### src/rtl/mm_host_arbiter.sv
// mm_host_arbiter: round-robin arbiter that grants one of NREQ burst
// requesters (0 = loader A, 1 = loader B, 2 = writer) the single host
// command/beat bus, one burst at a time.
// Optional feature: define MM_ARB_WATCHDOG_EN to add a stall watchdog that
// aborts a burst after TIMEOUT stalled cycles and raises a sticky err.
module mm_host_arbiter #(
  parameter int NREQ    = 3,
  parameter int LENW    = 16,
  parameter int TIMEOUT = 1024
) (
  input  logic                       clk,
  input  logic                       rst,
  input  logic [NREQ-1:0]            req_valid,
  input  logic [NREQ-1:0][31:0]      req_addr,
  input  logic [NREQ-1:0][LENW-1:0]  req_len,
  input  logic [NREQ-1:0]            req_we,
  output logic [NREQ-1:0]            req_ready,
  output logic [NREQ-1:0]            req_done,
  output logic [NREQ-1:0]            owner,
  output logic                       m_cmd_valid,
  input  logic                       m_cmd_ready,
  output logic [31:0]                m_cmd_addr,
  output logic [LENW-1:0]            m_cmd_len,
  output logic                       m_cmd_we,
  input  logic                       m_beat,
  output logic                       busy,
  output logic                       err
);

  localparam int PTRW = (NREQ > 1) ? $clog2(NREQ) : 1;

  typedef enum logic [1:0] {IDLE, CMD, XFER} state_e;

  state_e          state_q;
  logic [PTRW-1:0] ptr_q;
  logic [PTRW-1:0] owner_idx_q;
  logic [NREQ-1:0] owner_q;
  logic [NREQ-1:0] req_done_q;
  logic            m_cmd_valid_q;
  logic [31:0]     m_cmd_addr_q;
  logic [LENW-1:0] m_cmd_len_q;
  logic            m_cmd_we_q;
  logic [LENW-1:0] beat_cnt_q;

  logic            grant_found;
  logic [PTRW-1:0] grant_idx;
  logic [PTRW-1:0] cand_idx;
  logic [NREQ-1:0] grant_oh;
  logic            wd_fire;

  // Round-robin search starting at the requester after the last owner.
  always_comb begin
    // NOTE: every signal written here gets a default first, so no path can leave it holding a value (no latch).
    grant_found = 1'b0;
    grant_idx   = '0;
    cand_idx    = '0;
    grant_oh    = '0;
    for (int k = 1; k <= NREQ; k++) begin
      cand_idx = PTRW'((int'(ptr_q) + k) % NREQ);
      if (!grant_found && req_valid[cand_idx]) begin
        grant_found = 1'b1;
        grant_idx   = cand_idx;
      end
    end
    if (grant_found) grant_oh[grant_idx] = 1'b1;
  end

  // Burst control FSM; all outputs except the accept pulse are registered.
  always_ff @(posedge clk) begin
    if (rst) begin
      state_q       <= IDLE;
      ptr_q         <= PTRW'(NREQ - 1);
      owner_idx_q   <= '0;
      owner_q       <= '0;
      req_done_q    <= '0;
      m_cmd_valid_q <= 1'b0;
      m_cmd_addr_q  <= '0;
      m_cmd_len_q   <= '0;
      m_cmd_we_q    <= 1'b0;
      beat_cnt_q    <= '0;
    end else begin
      // NOTE: state registers use non-blocking assignments so every branch sees pre-edge values.
      req_done_q <= '0;
      case (state_q)
        IDLE: begin
          if (grant_found) begin
            m_cmd_addr_q <= req_addr[grant_idx];
            m_cmd_len_q  <= req_len[grant_idx];
            m_cmd_we_q   <= req_we[grant_idx];
            if (req_len[grant_idx] != '0) begin
              owner_q       <= grant_oh;
              owner_idx_q   <= grant_idx;
              m_cmd_valid_q <= 1'b1;
              state_q       <= CMD;
            end else begin
              // Empty burst: complete immediately without touching the host bus.
              req_done_q <= grant_oh;
              ptr_q      <= grant_idx;
            end
          end
        end
        CMD: begin
          if (wd_fire) begin
            m_cmd_valid_q <= 1'b0;
            req_done_q    <= owner_q;
            ptr_q         <= owner_idx_q;
            owner_q       <= '0;
            state_q       <= IDLE;
          end else if (m_cmd_ready) begin
            m_cmd_valid_q <= 1'b0;
            beat_cnt_q    <= m_cmd_len_q;
            state_q       <= XFER;
          end
        end
        XFER: begin
          if (wd_fire) begin
            req_done_q <= owner_q;
            ptr_q      <= owner_idx_q;
            owner_q    <= '0;
            state_q    <= IDLE;
          end else if (m_beat) begin
            beat_cnt_q <= beat_cnt_q - LENW'(1);
            if (beat_cnt_q == LENW'(1)) begin
              req_done_q <= owner_q;
              ptr_q      <= owner_idx_q;
              owner_q    <= '0;
              state_q    <= IDLE;
            end
          end
        end
        default: state_q <= IDLE;
      endcase
    end
  end

`ifdef MM_ARB_WATCHDOG_EN
  localparam int WDW = (TIMEOUT > 1) ? $clog2(TIMEOUT) : 1;

  logic [WDW-1:0] wd_cnt_q;
  logic           err_q;
  logic           wd_stall;

  assign wd_stall = ((state_q == CMD) && !m_cmd_ready) || ((state_q == XFER) && !m_beat);
  assign wd_fire  = wd_stall && (wd_cnt_q == WDW'(TIMEOUT - 1));

  // Count consecutive stalled cycles; any progress or idle clears the count.
  always_ff @(posedge clk) begin
    if (rst) begin
      wd_cnt_q <= '0;
      err_q    <= 1'b0;
    end else if (wd_fire) begin
      wd_cnt_q <= '0;
      err_q    <= 1'b1;
    end else if (wd_stall) begin
      wd_cnt_q <= wd_cnt_q + 1'b1;
    end else begin
      wd_cnt_q <= '0;
    end
  end

  assign err = err_q;
`else
  logic unused_timeout;

  assign wd_fire        = 1'b0;
  assign err            = 1'b0;
  assign unused_timeout = (TIMEOUT > 0);
`endif

  // A grant is never offered while reset is swallowing the arbitration.
  assign req_ready   = ((state_q == IDLE) && !rst) ? grant_oh : '0;
  assign req_done    = req_done_q;
  assign owner       = owner_q;
  assign m_cmd_valid = m_cmd_valid_q;
  assign m_cmd_addr  = m_cmd_addr_q;
  assign m_cmd_len   = m_cmd_len_q;
  assign m_cmd_we    = m_cmd_we_q;
  assign busy        = (state_q != IDLE);

endmodule

### config.mk
export PLATFORM = asap7
export DESIGN_NAME = mm_host_arbiter
export DESIGN_NICKNAME = d
export VERILOG_FILES = /design/src/rtl/mm_host_arbiter.sv
export SDC_FILE = /design/constraint.sdc
export NUM_CORES = 1
export LEC_CHECK = 0
export ABC_AREA = 1
export ABC_CLOCK_PERIOD_IN_PS = 455
export BUFFER_PORTS_ARGS = -buffer_cell BUFx4_ASAP7_75t_R
export CORE_MARGIN = 1.5
export CORE_UTILIZATION = 41
export CORNER = TC
export DETAILED_ROUTE_END_ITERATION = 12
export GPL_TIMING_DRIVEN = 0
export PLACE_DENSITY = 0.69
export RECOVER_POWER = 100
export SETUP_SLACK_MARGIN = 10.0
export SYNTH_ARGS = -nofsm -noshare
export SYNTH_HDL_FRONTEND = slang
export SYNTH_SLANG_ARGS = --single-unit
### constraint.sdc
# times in ps, capacitances in fF
create_clock -name clk -period 455 [get_ports clk]
set_clock_uncertainty 15 [all_clocks]
set_input_delay 68.25 -clock clk [delete_from_list [all_inputs] [get_ports clk]]
set_output_delay 68.25 -clock clk [all_outputs]
set_load 5 [all_outputs]
Word-level counts from Yosys, hierarchy flattened
Cells that the tools add are included.
{ "word_totals": {"regBits": 78, "latch_bits": 0, "ram_bits": 0, "romBits": 0, "out_inout_bits": 61, "elab_cells": 101, "mem_count": 0} }
{ "op_classes": {"addsub": 4, "multipliers": 0, "div": 3, "n_lt_le_gt_ge": 5, "eq_ne": 9, "shifts": 0, "n_mux": 50, "bitwise_logic": 0, "n_reduce_logical": 20} }
{ "op_table": {"columns": ["op", "n"], "rows": [
  ["$mod A32 B3 Y32 const B", 3],
  ["$bmux W32 S2", 1],
  ["$mux W16", 3],
  ["$bmux W16 S2", 1],
  ["$mux W32", 1],
  ["$pmux W16 S2", 1],
  ["$mux W3", 10],
  ["$mux W2", 12],
  ["$eq A16 B1 Y1 const B", 1],
  ["$reduce_bool A16 Y1", 1],
  ["$sub A16 B1 Y16 const B", 1],
  ["$reduce_and A5 Y1", 3],
  ["$lt A2 B3 Y1 const B", 4],
  ["$ne A2 B2 Y1 const B", 6],
  ["$pmux W3 S2", 2],
  ["$mux W1", 11],
  ["$bmux W1 S2", 4],
  ["$reduce_bool A2 Y1", 4],
  ["$add A2 B2 Y3 const B", 2],
  ["$pmux W2 S3", 1],
  ["$reduce_and A3 Y1", 2],
  ["$logic_and A1 B1 Y1", 4],
  ["$pmux W2 S2", 1],
  ["$reduce_and A4 Y1", 1],
  ["9 further kinds", 11]
]} }

Longest topological paths before layout
{ "depth": {"depth_word": 19, "depth_mapped": 19, "mapped_depth_nobuf": 17} }

Least setup slack after synthesis
OpenSTA, ideal clock, no wires.
{ "synth_path": {"path_type": "input-to-output", "startpoint": "input req_valid[1]", "endpoint": "output req_ready[1]", "t_arrival_ps": 345.8, "slack_ps": 26.0, "cell_stages": 8, "path_buffers": 4, "path_cell_list": "INVx1 -> OR5x1 -> BUFx3 -> NAND3x2 -> BUFx3 -> BUFx2 -> BUFx2 -> AND3x1"} }
{ "synth_via": {"elab_chain_cells": 15, "word_cells_on_any_way": 23, "cone_classes": "order compare (2); mux (16); reduce/logical (5)"} }
{ "synth_lines": {"columns": ["item", "line", "text"], "rows": [
  ["start, declared", "13", "input logic [NREQ-1:0] req_valid,"],
  ["$bmux W1 S2", "60", "if (!grant_found && req_valid[cand_idx]) begin"],
  ["$mux W1 (not written as such)", "60", null],
  ["$mux W1", "60", null],
  ["$logic_not A1 Y1", "60", null],
  ["$logic_and A1 B1 Y1", "60", null],
  ["$mux W1", "60", null],
  ["$logic_not A1 Y1", "60", null],
  ["$logic_and A1 B1 Y1", "60", null],
  ["$mux W2", "60", null],
  ["$lt A2 B3 Y1 (not written as such) / $ge A2 B1 Y1 (equally long branches)", "65", "if (grant_found) grant_oh[grant_idx] = 1'b1;"],
  ["$logic_and A1 B1 Y1 (not written as such)", "65", null],
  ["$mux W1 (not written as such)", "65", null],
  ["$demux W1 S2", "65", null],
  ["$mux W3 (*)", "65", null],
  ["$mux W3 (*)", "171", "assign req_ready = ((state_q == IDLE) && !rst) ? grant_oh : '0;"],
  ["end, declared", "17", "output logic [NREQ-1:0] req_ready,"]
]} }
Every way passes the cells marked *; elsewhere a longest branch is shown, timed or not. The select of a mux whose other input is x is not followed.

Final worst setup path
{ "layout_path": {"startpoint": "register ptr_q[0]", "endpoint": "output req_ready[0]"} }
{ "layout_via": {"elab_chain_cells": 17, "word_cells_on_any_way": 29, "cone_classes": "add/sub (3); div (3); order compare (2); mux (16); reduce/logical (5)"} }
{ "layout_lines": {"columns": ["item", "line", "text"], "rows": [
  ["start, declared", "35", "logic [PTRW-1:0] ptr_q;"],
  ["start signal, assigned", "72", "ptr_q <= PTRW'(NREQ - 1);"],
  ["start signal, assigned", "98", "ptr_q <= grant_idx;"],
  ["start signal, assigned", "106", "ptr_q <= owner_idx_q;"],
  ["$add A2 B1 Y3", "59", "cand_idx = PTRW'((int'(ptr_q) + k) % NREQ);"],
  ["$mod A32 B3 Y32", "59", null],
  ["$bmux W1 S2", "60", null],
  ["$mux W1 (not written as such)", "60", null],
  ["$mux W1", "60", null],
  ["$logic_not A1 Y1", "60", null],
  ["$logic_and A1 B1 Y1", "60", null],
  ["$mux W1", "60", null],
  ["$logic_not A1 Y1", "60", null],
  ["$logic_and A1 B1 Y1", "60", null],
  ["$mux W2", "60", null],
  ["$lt A2 B3 Y1 (not written as such) / $ge A2 B1 Y1 (equally long branches)", "65", null],
  ["$logic_and A1 B1 Y1 (not written as such)", "65", null],
  ["$mux W1 (not written as such)", "65", null],
  ["$demux W1 S2", "65", null],
  ["$mux W3 (*)", "65", null],
  ["$mux W3 (*)", "171", null]
]} }
Marks and branches as above.

==> reports/results.tsv <==
metric	value	unit
status	finished, final reports clean	
maximum clock insertion buffer count	2	
clock share of power	0.149	
fmax	2210	MHz
FF-to-FF Start	ptr_q[0]$_SDFFE_PP0P_	
GRT overflow	0	
total vias in the final route	7618	
relative slew slack	0.730	
YS warnings	1	
Unique masters post-synth	35	
WL final	2530	um
Lkg Pwr	0.117	uW
internal power	526	uW
Pre-antenna DRT Iters	3	
synthesized area	87.6	um^2
RSZ-0062 raised after global routing	true	
M2 Wirelength	966	um
commonest non-fill, non-tap cell in the layout	BUFx4	
Port Buffers	213	
CP Capture Type	primary output	
H-tree levels	3	
Final Hold Fails	0	
GPL Wtd Cong	0.570	
CTS tree	built	
Sw Ratio	0.369	
critical path class	reg -> out	
CP arrival	369	ps
cell area after layout	120	um^2
hold path startpoint	m_cmd_ready	
dpl hpwl	1980	um
post-synthesis sequential area ratio	0.260	
# rows	53	
DRT iter0 DRCs	86	
ys async rst share	0	
reg2reg path depth	20	
first-pass GRT wire length	3750	um
flop and latch count out of synthesis	78	
Starting Density	0.420	
end of the worst hold path	state_q[0]$_SDFFE_PP0P_	
Final Util	0.577	
Final Cycle Share	0.995	
die width	17.6	um
Cell Area, Placed	112	um^2
worst-margin pin slew	86.5	ps
dpl ws	-47.8	ps
n_diodes	0	
Worst Hold Class	in -> reg	
Gate power share	0.539	
WL M3	1130	um
Worst-path clk slew	25	ps
Synth Area per Inst	0.114	um^2
# DRC	0	
nets	1176	
die area	310	um^2
Clock Tree Root	BUFx4	
vias in the first global route	7150	
Slew Limit Fails	0	
Synth Flop Type	DFFHQNx1	
# hold bufs at CTS	0	
Switch Pwr	308	uW
Period minus WS final	453	ps
PwrDens	6930	nW/um^2
largest vdd supply drop	1.67	mV
DR vias/cell	6.73	
Num CTS Buffers	9	
core area	209	um^2
reg2reg end	ptr_q[0]$_SDFFE_PP0P_	
Tot GR Track Use	0.0963	
synthesized net count	921	
largest net degree at the start of global routing	13	
WP data required	372	ps
DIE HEIGHT	17.6	um
share of layout cells above drive strength 1	0.539	
commonest cells after routing, fill and taps aside	BUFx4, OA21x2, INVx1	
routed len/inst	2.24	um
setup TNS	0	ps
crit-path max FO	6	
Critical Path Start Type	flop	
Layout area overhead	37.3	%
Hold Crit Depth	3	
sequential power share	0.312	
final setup margin	2.27	ps
Clock Latency Late Sink	63	ps
setup violators final	0	
routed length on M4	231	um
post-synthesis cell count	767	
DRT antenna net count	0	
I/O pin total	215	
Final Total Pwr	834	uW
R2R setup slack	10	ps
Fill cells	1190	
maxcap violations	0	
CTS sink count	78	
-- cells by family after synthesis --
family                 after synthesis  synth area share
buffers and inverters              161             0.112
other                                1          0.000499
AO/OA/AOI/OAI                      325             0.395
AND/OR/NAND/NOR                    197             0.224
XOR/XNOR                             5           0.00915
flip-flops                          78             0.260
-- flip-flops by register name, indices dropped and copies added (netlist names) --
signal / cells
beat_cnt_q: 16
m_cmd_addr: 32
m_cmd_len: 16
m_cmd_valid: 1
m_cmd_we: 1
owner: 3
owner_idx_q: 2
ptr_q: 2
req_done: 3
state_q: 2
-- synthesized netlist by cell type, drive strengths merged (2+ instances only) --
cell type	number	area (um^2)
DFFHQN	78	22.7
NAND2	86	8.22
AO21	58	5.07
OA211	19	2.22
AND2	27	2.36
OR3	3	0.262
AND4	2	0.204
AOI21	86	10.0
INV	106	4.87
AND3	9	0.787
BUF	55	4.96
AO22	3	0.394
NOR2	50	4.78
OA21	148	15.1
NOR3	2	0.321
NAND3	10	1.87
AND5	2	0.233
XOR2	2	0.321
OR5	2	0.233
OAI21	5	0.583
XNOR2	3	0.481
OR2	4	0.350
AOI221	5	1.02
-- area by class of cell --
cell class,count,area [um^2],area share
multi-input combinational,527,55.8,0.463
tie,1,0.0437,0.000364
inverter,106,4.88,0.0406
tap,106,3.09,0.0257
buffer,54,6.49,0.0539
sequential,78,22.7,0.189
clock buffer,12,1.31,0.0109
clock inverter,3,0.219,0.00182
timing repair buffer,245,25.8,0.214
-- metrics by stage --
step	cells	hold slack [ps]
after floorplan	767	36.3
after global routing	1132	16.9
after detailed placement	1086	38.9
after CTS	1120	19.0
final	1132	21.8
after global placement	1086	38.1
-- power by group through the flow --
| stage | Combinational [uW] | Sequential [uW] | Clock (uW) |
|---|---|---|---|
| finish | 450 | 260 | 124 |
| global route | 468 | 262 | 133 |
| CTS | 434 | 260 | 127 |
| detailed placement | 415 | 269 | 0 |
| global placement | 414 | 269 | 0 |
| floorplan | 306 | 266 | 0 |
-- worst max-delay path by stage --
stage / from / endpoint / depth (start not counted)
after floorplan: req_valid[1] / req_ready[1] / 8
after global placement: req_valid[1] / req_ready[1] / 10
after detailed placement: req_valid[1] / req_ready[1] / 10
after CTS: ptr_q[0]$_SDFFE_PP0P_ / req_ready[0] / 14
after global routing: ptr_q[0]$_SDFFE_PP0P_ / req_ready[0] / 14
final: ptr_q[0]$_SDFFE_PP0P_ / req_ready[0] / 14
-- routing by layer --
| metal | vias up | share of wire | global-route usage |
|---|---|---|---|
| M1 | 3046 | - | - |
| M2 | 3951 | 0.38 | 0.215 |
| M3 | 448 | 0.45 | 0.184 |
| M4 | 173 | 0.091 | 0.0285 |
| M5 | 0 | 0.081 | 0.0437 |
| M6 | 0 | 0 | 0 |
| M7 | - | 0 | 0 |
-- timing repair --
action	4_1_cts	5_1_grt
pin swaps	10	20
setup buffers	17	10
cloned	2	3
setup endpoints to repair	3	15
gates resized for setup	45	33
-- critical path, stage by stage (launching register included) --
cell      delay, ps
DFFHQNx1         58
BUFx6f           24
INVx6            11
NAND2x2          16
NOR2x2           14
NOR2x2           13
NAND2x2          14
NAND3x1          25
NAND2x2          18
INVx4            13
BUFx12f          18
BUFx12f          15
AND3x4           24
AND2x4           19
BUFx6f           18
Note: power is estimated with default switching activity, not from simulation.
